[config.mk]
export PLATFORM = ihp-sg13g2
export DESIGN_NAME = fact_share_arb
export DESIGN_NICKNAME = d
export VERILOG_FILES = /design/src/rtl/fact_share_arb_pkg.sv /design/src/rtl/fact_share_tag_fifo.sv /design/src/rtl/fact_share_arb.sv
export SDC_FILE = /design/constraint.sdc
export NUM_CORES = 1
export LEC_CHECK = 0
export BUFFER_PORTS_ARGS = -buffer_cell sg13g2_buf_2
export CORE_AREA = 20 20 114 117
export CTS_BUF_LIST = sg13g2_buf_2
export CTS_CLUSTER_DIAMETER = 50
export CTS_CLUSTER_SIZE = 7
export DETAILED_ROUTE_END_ITERATION = 8
export DIE_AREA = 0 0 134 137
export HOLD_SLACK_MARGIN = 0.08
export PLACE_DENSITY = 0.78
export SLEW_MARGIN = 40
export SYNTH_ARGS = -nofsm -noshare
export SYNTH_HDL_FRONTEND = slang
export SYNTH_SLANG_ARGS = --single-unit
[constraint.sdc]
create_clock -name clk -period 1.66 [get_ports clk]
set_input_delay 0.332 -clock clk [delete_from_list [all_inputs] [get_ports clk]]
set_output_delay 0.332 -clock clk [all_outputs]
set_load 0.005 [all_outputs]
[src/rtl/fact_share_arb_pkg.sv]
// Shared types and helpers for the factorial-unit sharing arbiter.
// FACT_SHARE_ARB_STATS_EN is left undefined by default (grant/in-flight statistics off).
package fact_share_arb_pkg;

    localparam int INT_N = 16;
    typedef logic [INT_N-1:0] int_t;

    function automatic int clog2(input int value);
        int r;
        r = 0;
        for (int i = 0; i < 31; i++) begin
            if ((1 << i) < value) r = i + 1;
        end
        return r;
    endfunction

endpackage

[src/rtl/fact_share_tag_fifo.sv]
// In-order tag FIFO recording which requester owns each in-flight transaction.
// A push into a full FIFO is accepted only when a pop happens in the same cycle.
module fact_share_tag_fifo
    import fact_share_arb_pkg::*;
#(
    parameter int DEPTH = 4,
    parameter int TAG_W = 2
) (
    input  logic                   clk,
    input  logic                   rst,
    input  logic                   push,
    input  logic                   pop,
    input  logic [TAG_W-1:0]       din,
    output logic [TAG_W-1:0]       dout,
    output logic                   full,
    output logic                   empty,
    output logic [clog2(DEPTH):0]  count
);

    localparam int PTR_W = clog2(DEPTH);
    localparam int CNT_W = PTR_W + 1;

    logic [TAG_W-1:0] mem [DEPTH];
    logic [PTR_W-1:0] wr_ptr;
    logic [PTR_W-1:0] rd_ptr;
    logic             wr_en;
    logic             rd_en;

    assign full  = (count == CNT_W'(DEPTH));
    assign empty = (count == '0);
    assign rd_en = pop && !empty;
    assign wr_en = push && (!full || rd_en);
    assign dout  = mem[rd_ptr];

    always_ff @(posedge clk) begin
        if (rst) begin
            wr_ptr <= '0;
            rd_ptr <= '0;
            count  <= '0;
            for (int i = 0; i < DEPTH; i++) mem[i] <= '0;
        end else begin
            if (wr_en) begin
                mem[wr_ptr] <= din;
                wr_ptr      <= wr_ptr + PTR_W'(1);
            end
            if (rd_en) rd_ptr <= rd_ptr + PTR_W'(1);
            case ({wr_en, rd_en})
                2'b10:   count <= count + CNT_W'(1);
                2'b01:   count <= count - CNT_W'(1);
                default: count <= count;
            endcase
        end
    end

endmodule

[src/rtl/fact_share_arb.sv]
// Round-robin arbiter sharing one in-order sync compute unit between N requesters.
// Define FACT_SHARE_ARB_STATS_EN to add per-requester grant counters and an in-flight high-water mark.
module fact_share_arb
    import fact_share_arb_pkg::*;
#(
    parameter int N     = 4,
    parameter int DEPTH = 4,
    parameter int W     = INT_N
) (
    input  logic                   clk,
    input  logic                   rst,
    input  logic [N-1:0]           req_valid,
    output logic [N-1:0]           req_ready,
    input  logic [N*W-1:0]         req_data,
    output logic [N-1:0]           rsp_valid,
    input  logic [N-1:0]           rsp_ready,
    output logic [N*W-1:0]         rsp_data,
    output logic                   u_in_valid,
    input  logic                   u_in_ready,
    output logic [W-1:0]           u_in0,
    input  logic                   u_out_valid,
    output logic                   u_out_ready,
    input  logic [W-1:0]           u_out0
`ifdef FACT_SHARE_ARB_STATS_EN
    ,
    output logic [N*16-1:0]        grant_cnt,
    output logic [clog2(DEPTH):0]  max_inflight
`endif
);

    localparam int TAG_W = clog2(N);
    localparam int CNT_W = clog2(DEPTH) + 1;

    logic [TAG_W-1:0] rr_ptr;
    logic [TAG_W-1:0] cand;
    logic [TAG_W-1:0] head;
    logic             fifo_full;
    logic             fifo_empty;
    logic [CNT_W-1:0] fifo_count;
    logic             can_push;
    logic             fire;
    logic             pop;

    // First valid requester after the last granted one, wrapping mod N.
    function automatic logic [TAG_W-1:0] rr_pick(input logic [N-1:0] valid,
                                                 input logic [TAG_W-1:0] ptr);
        logic [TAG_W-1:0] pick;
        logic             found;
        int               idx;
        pick  = '0;
        found = 1'b0;
        for (int k = 1; k <= N; k++) begin
            idx = (int'(ptr) + k) % N;
            if (!found && valid[idx]) begin
                found = 1'b1;
                pick  = TAG_W'(idx);
            end
        end
        return pick;
    endfunction

    assign cand        = rr_pick(req_valid, rr_ptr);
    assign u_out_ready = rsp_ready[head] && !fifo_empty;
    assign pop         = u_out_valid && u_out_ready;
    assign can_push    = !fifo_full || pop;
    assign u_in_valid  = (|req_valid) && can_push && !rst;
    assign u_in0       = req_data[cand*W +: W];
    assign fire        = u_in_valid && u_in_ready;
    assign rsp_data    = {N{u_out0}};

    always_comb begin
        req_ready = '0;
        if (fire) req_ready[cand] = 1'b1;
    end

    always_comb begin
        rsp_valid = '0;
        if (u_out_valid && !fifo_empty) rsp_valid[head] = 1'b1;
    end

    // Priority only moves on an actual issue, never on idle cycles.
    always_ff @(posedge clk) begin
        if (rst) rr_ptr <= TAG_W'(N - 1);
        else if (fire) rr_ptr <= cand;
    end

    fact_share_tag_fifo #(
        .DEPTH (DEPTH),
        .TAG_W (TAG_W)
    ) u_tag_fifo (
        .clk   (clk),
        .rst   (rst),
        .push  (fire),
        .pop   (pop),
        .din   (cand),
        .dout  (head),
        .full  (fifo_full),
        .empty (fifo_empty),
        .count (fifo_count)
    );

`ifdef FACT_SHARE_ARB_STATS_EN
    always_ff @(posedge clk) begin
        if (rst) begin
            grant_cnt    <= '0;
            max_inflight <= '0;
        end else begin
            if (fire && grant_cnt[cand*16 +: 16] != 16'hFFFF)
                grant_cnt[cand*16 +: 16] <= grant_cnt[cand*16 +: 16] + 16'd1;
            if (fifo_count > max_inflight) max_inflight <= fifo_count;
        end
    end
`else
    logic unused_count;
    assign unused_count = ^fifo_count;
`endif

endmodule

==> results of run 1 <==
## routing by layer
layer   track usage, %  wire length, um  up-vias
Metal1               -                -      836
Metal2            12.4             3880      668
Metal3            11.6             4400       32
Metal4           0.275              118        0
Metal5               0                0        -
## synth_stat cells
cell type / instances / share of area (%)
dfrbpq_1: 19 / 29
nand2_1: 6 / 1.4
buf_4: 1 / 0.46
buf_1: 71 / 16
a21o_1: 4 / 1.6
nand2_2: 1 / 0.34
o21ai_1: 9 / 2.6
or2_1: 2 / 0.57
and3_1: 1 / 0.40
a22oi_1: 2 / 0.68
mux4_1: 19 / 23
a21oi_1: 7 / 2.0
a21oi_2: 1 / 0.46
xnor2_1: 3 / 1.4
buf_2: 1 / 0.29
nor2b_1: 15 / 4.3
nand4_1: 2 / 0.69
mux2_2: 1 / 0.63
and2_1: 2 / 0.57
nand3b_1: 1 / 0.40
nand3_1: 4 / 1.1
a221oi_1: 1 / 0.46
nor3_1: 4 / 1.1
nand2b_1: 1 / 0.29
nor2_1: 10 / 2.3
inv_1: 6 / 1.0
tiehi: 1 / 0.23
mux2_1: 6 / 3.4
xor2_1: 1 / 0.46
or3_2: 2 / 0.92
nor3_2: 2 / 1.0
nor4_1: 1 / 0.34
## cells by family (layout without fill, tap and decap cells)
| group | count (synthesis) | count (layout) | share of synthesized area [%] |
|---|---|---|---|
| AO/OA/AOI/OAI | 24 | 24 | 7.79 |
| AND/OR/NAND/NOR | 54 | 54 | 15.8 |
| buffers and inverters | 79 | 140 | 18.0 |
| other | 1 | 19 | 0.229 |
| XOR/XNOR | 4 | 4 | 1.83 |
| multiplexers | 26 | 26 | 26.9 |
| flip-flops | 19 | 19 | 29.4 |
## final timing paths
kind | start | end | slack, ns
setup reg to reg | register | u_tag_fifo.mem[2][1] | 0.05
setup / recovery | register | req_ready[0] | -0.02
hold reg to reg | u_tag_fifo.rd_ptr[1] | u_tag_fifo.rd_ptr[1] | 0.33
hold / removal | u_tag_fifo.rd_ptr[1] | u_tag_fifo.rd_ptr[1] | 0.33
## power groups by stage
| stage | clock, uW | combinational (uW) | sequential, uW |
|---|---|---|---|
| 2_1_floorplan | 0 | 311 | 689 |
| 3_3_place_gp | 0 | 455 | 695 |
| 3_5_place_dp | 0 | 469 | 696 |
| 4_1_cts | 172 | 477 | 685 |
| 5_1_grt | 190 | 528 | 687 |
| 6_report | 165 | 496 | 686 |
## per-stage QoR
step	worst slack (ns)	hold WS (ns)	TNS, ns
after global routing	-0.111	0.364	-0.971
final	-0.0197	0.329	-0.0520
after CTS	-0.0313	0.340	-0.126
after global placement	0.0510	0.313	0
after floorplan	0.0317	0.293	0
after detailed placement	0.0247	0.321	0
## layout make-up
cell class	instances	area (um^2)
fill	510	4430
multi-input combinational	108	1670
timing repair buffer	128	1240
sequential	19	934
tie	19	138
clock buffer	5	45.4
inverter	6	32.7
clock inverter	1	5.44
## worst max-delay path: cells and delay by family (launching register included)
family          cells  cell delay (ns)
flops               1             0.22
simple gates        2             0.16
buf+inv             1             0.11
compound gates      1             0.16
mux                 2             0.51
## what timing repair did
action                                  CTS  global route
endpoints found under the setup margin    5            21
setup buffers                             5             4
pin swaps                                 0             1
resized for setup                         3             6
endpoints found under the hold margin     0             0
==> impl_metrics.yaml, run 1 <==
outcome:
  status: "complete, but fails checks"
  violations: "setup timing"
sta:
  fmax_mhz: 595
  period_needed_ns: 1.68
  setup_viol: 5
  rsz0062_at_grt: "yes"
  fin_ws_ns: -0.0197
  drv_fanout: 0
  hold_viol: 0
  tightest_slew_ns: 0.290
  slew_viol_final: 0
  finalCritPeriodShare_pct: 101
  relSlewSlack_pct: 88.4
  finClkSkew_ns: 0.00919
placed_design:
  gp_congestion: 0.652
  port_buffers: 101
  place.detailed.hpwl_mm: 7.12
  dp.cells: 271
  placed_area_mm2: 0.00387
final_layout:
  layout_commonest_cell: "buf_2"
  stdcell_area_mm2: 0.00406
  nets: 379
  area_delta_synth_final_pct: 28.2
  final_layout_size_suffix_gt1_share_pct: 43.7
  stdcell_count: 286
  antenna_cells: 0
  fin_util_pct: 47.8
  final_cell_mix: "buf_2, mux4_1, tiehi, buf_1, dfrbpq_1"
routing:
  via_count: 1536
  wire_per_inst_um: 29.4
  firstDrtPassIters: 4
  routed_wl_mm: 8.40
  drtIter0Drc: 56
  viasPerCell: 5.37
  post-route-drc-count: 0
  drt.antenna.violating_nets: 0
critical_path:
  cpMostUsedCell: "mux4_1"
  path_cells: "mux4_1 > mux4_1 > nand2_2 > a21o_1 > nor3_2 > buf_2"
  crit_path_max_fanout: 4
  critPathArrivalTime_ns: 1.35
  endpoint_kind: "output port"
  cp.required_ns: 1.33
  worstRegToRegCells: 9
  path_class: "reg2out"
  start_kind: "register"
  cpMaxStageDelayCell: "mux4_1"
  critPathMaxStageDelay_ns: 0.27
cts:
  clkLatencyLatePin_ns: 0.20
  path_clk_slew_ns: 0.05
  postCtsHoldBufs: 0
  cts_tree: "done"
  clkSinkCount: 19
  numCtsBuffers: 5
  h-tree-depth: 2
  clockBufferDepth: 2
  root_buffer: "buf_2"
synthesis:
  synth-seq-cells: 19
  synth_area_mm2: 0.00317
  postSynthCellCount: 207
  postSynthAreaPerCell_um2: 15.3
  ys_seq_area_share_pct: 29.4
  ys_types: 32
  ys_warn_count: 1
power_and_ir_drop:
  p_clk_share_pct: 12.3
  power.share.combinational_pct: 36.8
  power.internal_uw: 1030
  ir_drop_v: 0.00285
  fin_total_pwr_uw: 1350
  switchingPower_uw: 318
  power_frac_seq_pct: 50.9
  p_per_area_mw_per_mm2: 332
  power_leakage_uw: 0.302
  swShare_pct: 23.6
floorplan:
  die_width_um: 134
  die_h_um: 137
  num_rows: 24
  initial_core_util_pct: 37.3
  die_area_mm2: 0.0184
  tap_cells: 0
  num_io_pins: 182
  core_area_mm2: 0.00849
grt:
  grt_pass1_wl_mm: 12.0
  grt_max_degree: 9
  overflow: 0
  grt_usage_pct: 6.07
  grt_pass1_vias: 1755
  antenna_found_initial: 0
worst_hold_path:
  hold_depth: 2
  hold_path.class: "reg2reg"
flow_run:
  maxCapViolations: 0
Power figures use the tool's default switching activity.
==> inputs of run 2 (changes only) <==
- CELL_PAD_IN_SITES_DETAIL_PLACEMENT: unset -> 0
- CELL_PAD_IN_SITES_GLOBAL_PLACEMENT: unset -> 1
- CORE_AREA: 20 20 114 117 -> 20 20 132 135
- DIE_AREA: 0 0 134 137 -> 0 0 152 155
- PLACE_DENSITY: 0.78 -> unset
- PLACE_DENSITY_LB_ADDON: unset -> 0.1
==> run 2 against run 1 <==
Compared with the run above: the flow now finishes without violations; clock-buffer cell count did not move; non-clock buffer count rose by 3; cell count is 1.0% higher; sequential share of layout area is 0.13 points lower; die area rose by 28%; fmax up 1.4%; global-route usage down 1.5 points; sequential power barely moved; routed wire length down 2.2%; clock power hardly changed; total power is 1.0% lower; critical path type unchanged; critical endpoint is now req_ready[2]; largest cell class unchanged.
==> impl_metrics.yaml, run 2 (synthesized netlist as in run 1, its figures left out) <==
routing:
  via_count: 1492
  drtIter0Drc: 43
  wl_metal3_mm: 4.80
  firstDrtPassIters: 4
  wl_metal2_mm: 3.41
  drt.antenna.violating_nets: 0
  viasPerCell: 5.16
  wl_metal4_um: 7
  routed_wl_mm: 8.22
  wire_per_inst_um: 28.4
  post-route-drc-count: 0
final_layout:
  antenna_cells: 0
  final_layout_size_suffix_gt1_share_pct: 45.3
  nets: 382
  stdcell_count: 289
  stdcell_area_mm2: 0.00408
  final_cell_mix: "buf_2, buf_1, mux4_1, tiehi, dfrbpq_1"
  area_delta_synth_final_pct: 28.9
  layout_commonest_cell: "buf_2"
sta:
  finClkSkew_ns: 0.00654
  slew_viol_final: 0
  tightest_slew_ns: 0.223
  drv_fanout: 0
  hold_viol: 0
  finalCritPeriodShare_pct: 99.8
  fmax_mhz: 604
  relSlewSlack_pct: 91.1
  rsz0062_at_grt: "yes"
  period_needed_ns: 1.66
  setup_viol: 0
critical_path:
  path_cells: "mux4_1 > mux4_1 > nand2_2 > a21oi_2 > nand2_2 > nor2_1 > buf_2"
  start_kind: "register"
  timing.rr.end: "u_tag_fifo.mem[1][1]"
  path_class: "reg2out"
  worstRegToRegCells: 9
  endpoint_kind: "output port"
  r2r_slack_ns: 0.09
  critPathArrivalTime_ns: 1.32
  cpMaxStageDelayCell: "mux4_1"
  critPathMaxStageDelay_ns: 0.25
  cp.required_ns: 1.33
  crit_path_max_fanout: 4
worst_hold_path:
  hold_start: "rst"
  hold_end: "u_tag_fifo.count[1]"
  hold_path.class: "in2reg"
  hold_depth: 2
grt:
  antenna_found_initial: 0
  overflow: 0
  grt_usage_pct: 4.61
  grt_pass1_wl_mm: 11.6
  grt_max_degree: 9
  grt_pass1_vias: 1682
cts:
  numCtsBuffers: 5
  cts_tree: "done"
  h-tree-depth: 2
  postCtsHoldBufs: 0
  clkSinkCount: 19
  clockBufferDepth: 2
  clkLatencyLatePin_ns: 0.19
  path_clk_slew_ns: 0.06
  root_buffer: "buf_2"
floorplan:
  num_rows: 29
  die_width_um: 152
  die_area_mm2: 0.0236
  core_area_mm2: 0.0123
  die_h_um: 155
  tap_cells: 0
  initial_core_util_pct: 25.8
  num_io_pins: 182
placed_design:
  dp.cells: 275
  place.detailed.hpwl_mm: 7.06
  placed_area_mm2: 0.00392
  port_buffers: 101
  gp_congestion: 0.643
flow_run:
  maxCapViolations: 0
outcome:
  status: "completed"
power_and_ir_drop:
  power_leakage_uw: 0.529
  p_per_area_mw_per_mm2: 326
  ir_drop_v: 0.00170
==> run 2: power breakdown <==
part / switching (uW) / internal, uW
Clock: 99.6 / 61.7
Sequential: 24.2 / 662
Combinational: 184 / 301
==> run 2: timing repair <==
action	CTS	global route
cloned	0	0
pin swaps	4	3
setup buffers	6	3
setup endpoints to repair	5	23
resized for setup	6	5
==> run 2: per-layer routing <==
layer   global-route usage, %  share of wire (%)  vias up
Metal1                      -                  -      837
Metal2                   8.42                 42      650
Metal3                   9.71                 58        5
Metal4                 0.0395              0.085        0
Metal5                      0                  0        -
==> run 2: critical path, delay by kind of cell, from the launching register on <==
kind / cells / cell delay (ns)
and+or+nand+nor: 3 / 0.22
muxes: 2 / 0.48
AOI/OAI and AO/OA: 1 / 0.12
DFF: 1 / 0.22
buffers and inverters: 1 / 0.09
==> run 2: worst max path at each step <==
stage,end,from,slack [ns],depth (start not counted)
global route,req_ready[2],register,-0.13,7
detailed placement,u_in0[12],req_valid[0],0.05,8
global placement,u_in0[12],req_valid[0],0.05,8
finish,req_ready[2],register,0.003,7
CTS,req_ready[2],register,-0.04,7
floorplan,u_in0[10],req_valid[1],0.03,6
==> run 2: layout make-up <==
type | count | area [um^2]
Timing Repair Buffer | 131 | 1240
Fill cell | 836 | 8180
Sequential cell | 19 | 934
Inverter | 6 | 32.7
Clock inverter | 1 | 5.44
Tie cell | 19 | 138
Clock buffer | 5 | 45.4
Multi-Input combinational cell | 108 | 1680
==> run 2: stage by stage <==
| step | setup TNS, ns | setup WS (ns) | power [uW] | hold WS, ns | util (%) |
|---|---|---|---|---|---|
| after floorplan | 0 | 0.0317 | 1000 | 0.293 | - |
| after global placement | 0 | 0.0539 | 1180 | 0.311 | 32.0 |
| after detailed placement | 0 | 0.0453 | 1170 | 0.307 | 32.0 |
| after CTS | -0.122 | -0.0450 | 1340 | 0.315 | 32.9 |
| after global routing | -1.09 | -0.130 | 1400 | 0.308 | 33.3 |
| final | 0 | 0.00338 | 1330 | 0.313 | 33.3 |
==> inputs of run 3 (changes only) <==
- CORE_AREA: 20 20 132 135 -> 20 20 164 110
- DIE_AREA: 0 0 152 155 -> 0 0 184 130
- MAX_ROUTING_LAYER: unset -> Metal4
==> run 3 against run 2 <==
Compared with the run above: final area is 3.7% higher; routed wire length is 0.85% higher; total power is 3.0% higher; hold slack better by 0.018 ns; clock power hardly changed; via count is 4.3% higher; critical path depth stayed put; clock-buffer cell count stayed put; core utilization is 0.64 points higher; critical path type unchanged.
==> impl_metrics.yaml, run 3 (synthesized netlist as in run 1, its figures left out) <==
outcome:
  status: "completed"
placed_design:
  place_ws_ns: 0.0358
  placed_area_mm2: 0.00396
  port_buffers: 101
  gp_congestion: 0.734
  place.detailed.hpwl_mm: 7.23
power_and_ir_drop:
  power_leakage_uw: 0.538
  p_per_area_mw_per_mm2: 324
  ir_drop_v: 0.00131
  fin_total_pwr_uw: 1370
  power.internal_uw: 1060
  power_frac_seq_pct: 49.9
  swShare_pct: 23.1
  p_clk_share_pct: 11.9
  switchingPower_uw: 318
  power.share.combinational_pct: 38.2
sta:
  drv_fanout: 0
  rsz0062_at_grt: "yes"
  hold_viol: 0
  finClkSkew_ns: 0.00804
  relSlewSlack_pct: 90.3
  fmax_mhz: 609
  slew_viol_final: 0
  setup_viol: 0
  period_needed_ns: 1.64
  fin_ws_ns: 0.0172
  finalCritPeriodShare_pct: 99.0
  tightest_slew_ns: 0.243
grt:
  grt_pass1_wl_mm: 12.1
  overflow: 0
  antenna_found_initial: 0
  grt_pass1_vias: 1760
  grt_usage_pct: 6.42
  grt_max_degree: 9
routing:
  drt.antenna.violating_nets: 0
  via_count: 1556
  drtIter0Drc: 40
  viasPerCell: 5.22
  post-route-drc-count: 0
  wire_per_inst_um: 27.8
  firstDrtPassIters: 3
  routed_wl_mm: 8.29
critical_path:
  cp_top_family: "multiplexers"
  path_cells: "mux4_1 > mux4_1 > nand2_2 > a21oi_2 > nand2_2 > nor2_1 > buf_2"
  endpoint_kind: "output port"
  critPathMaxStageDelay_ns: 0.25
  crit_path_max_fanout: 4
  start_kind: "register"
  critPathArrivalTime_ns: 1.31
  critical_path_buf_inv_count: 1
  cp.required_ns: 1.33
  path_class: "reg2out"
  cpMaxStageDelayCell: "mux4_1"
final_layout:
  area_delta_synth_final_pct: 33.7
  nets: 391
  final_layout_size_suffix_gt1_share_pct: 47.0
  layout_commonest_cell: "buf_2"
  stdcell_area_mm2: 0.00424
  antenna_cells: 0
  final_cell_mix: "buf_2, buf_1, mux4_1, tiehi, dfrbpq_1"
cts:
  path_clk_slew_ns: 0.06
  numCtsBuffers: 5
  clkLatencyLatePin_ns: 0.19
  cts_tree: "done"
  clockBufferDepth: 2
  h-tree-depth: 2
  clkSinkCount: 19
  postCtsHoldBufs: 0
  root_buffer: "buf_2"
floorplan:
  die_h_um: 130
  die_area_mm2: 0.0239
  num_rows: 23
  initial_core_util_pct: 25.4
  tap_cells: 0
  die_width_um: 184
  core_area_mm2: 0.0125
  num_io_pins: 182
flow_run:
  maxCapViolations: 0
worst_hold_path:
  hold_path.class: "reg2reg"
-- run 3: cell count changes in the layout (fill, tap and decap cells not counted), sizes merged --
cell,previous run,this run
buf,136,145
-- run 3: layout make-up --
cell class	instances	area, um^2
clock buffers	5	45.4
clock inverters	1	5.44
fillers	830	8240
inverters	6	32.7
multi-input cells	108	1700
flip-flops and latches	19	934
tie cells	19	138
repair buffers	140	1380
-- run 3: final timing paths --
check	from	to	slack, ns	depth (start not counted)
worst max-delay path	register	req_ready[2]	0.02	7
worst min-delay path	u_tag_fifo.rd_ptr[1]	u_tag_fifo.rd_ptr[1]	0.33	2
worst min register to register	u_tag_fifo.rd_ptr[1]	u_tag_fifo.rd_ptr[1]	0.33	2
worst max register to register	register	u_tag_fifo.mem[1][1]	0.15	9
-- run 3: power groups by stage --
stage | clock network (uW) | logic (uW) | registers [uW]
2_1_floorplan | 0 | 311 | 689
3_3_place_gp | 0 | 490 | 697
3_5_place_dp | 0 | 489 | 696
4_1_cts | 173 | 500 | 685
5_1_grt | 191 | 570 | 687
6_report | 163 | 525 | 686
-- run 3: through the flow --
step | utilization, % | hold slack, ns | instances | TNS [ns]
after global placement | 31.7 | 0.313 | 277 | 0
after CTS | 32.7 | 0.338 | 289 | -0.157
after floorplan | - | 0.293 | 225 | 0
after global routing | 34.0 | 0.366 | 298 | -0.651
after detailed placement | 31.7 | 0.320 | 277 | 0
final | 34.0 | 0.331 | 298 | 0
-- run 3: tightest hold or removal path, cell delays in order, from the launching register on --
cell	delay, ns
dfrbpq_1	0.19
xnor2_1	0.07
nor2_1	0.04
-- run 3: per-layer routing --
layer   vias to the layer above  wire, um  GRT usage [%]
Metal1                      859         -              -
Metal2                      693      4180           9.62
Metal3                        4      4110           8.91
Metal4                        0         3         0.0186
Metal5                        -         0              -
-- run 3: timing repair --
action	CTS	global route
cloned	0	0
endpoints found under the setup margin	7	22
setup buffers	6	9
resized for setup	7	16
pin swaps	4	4
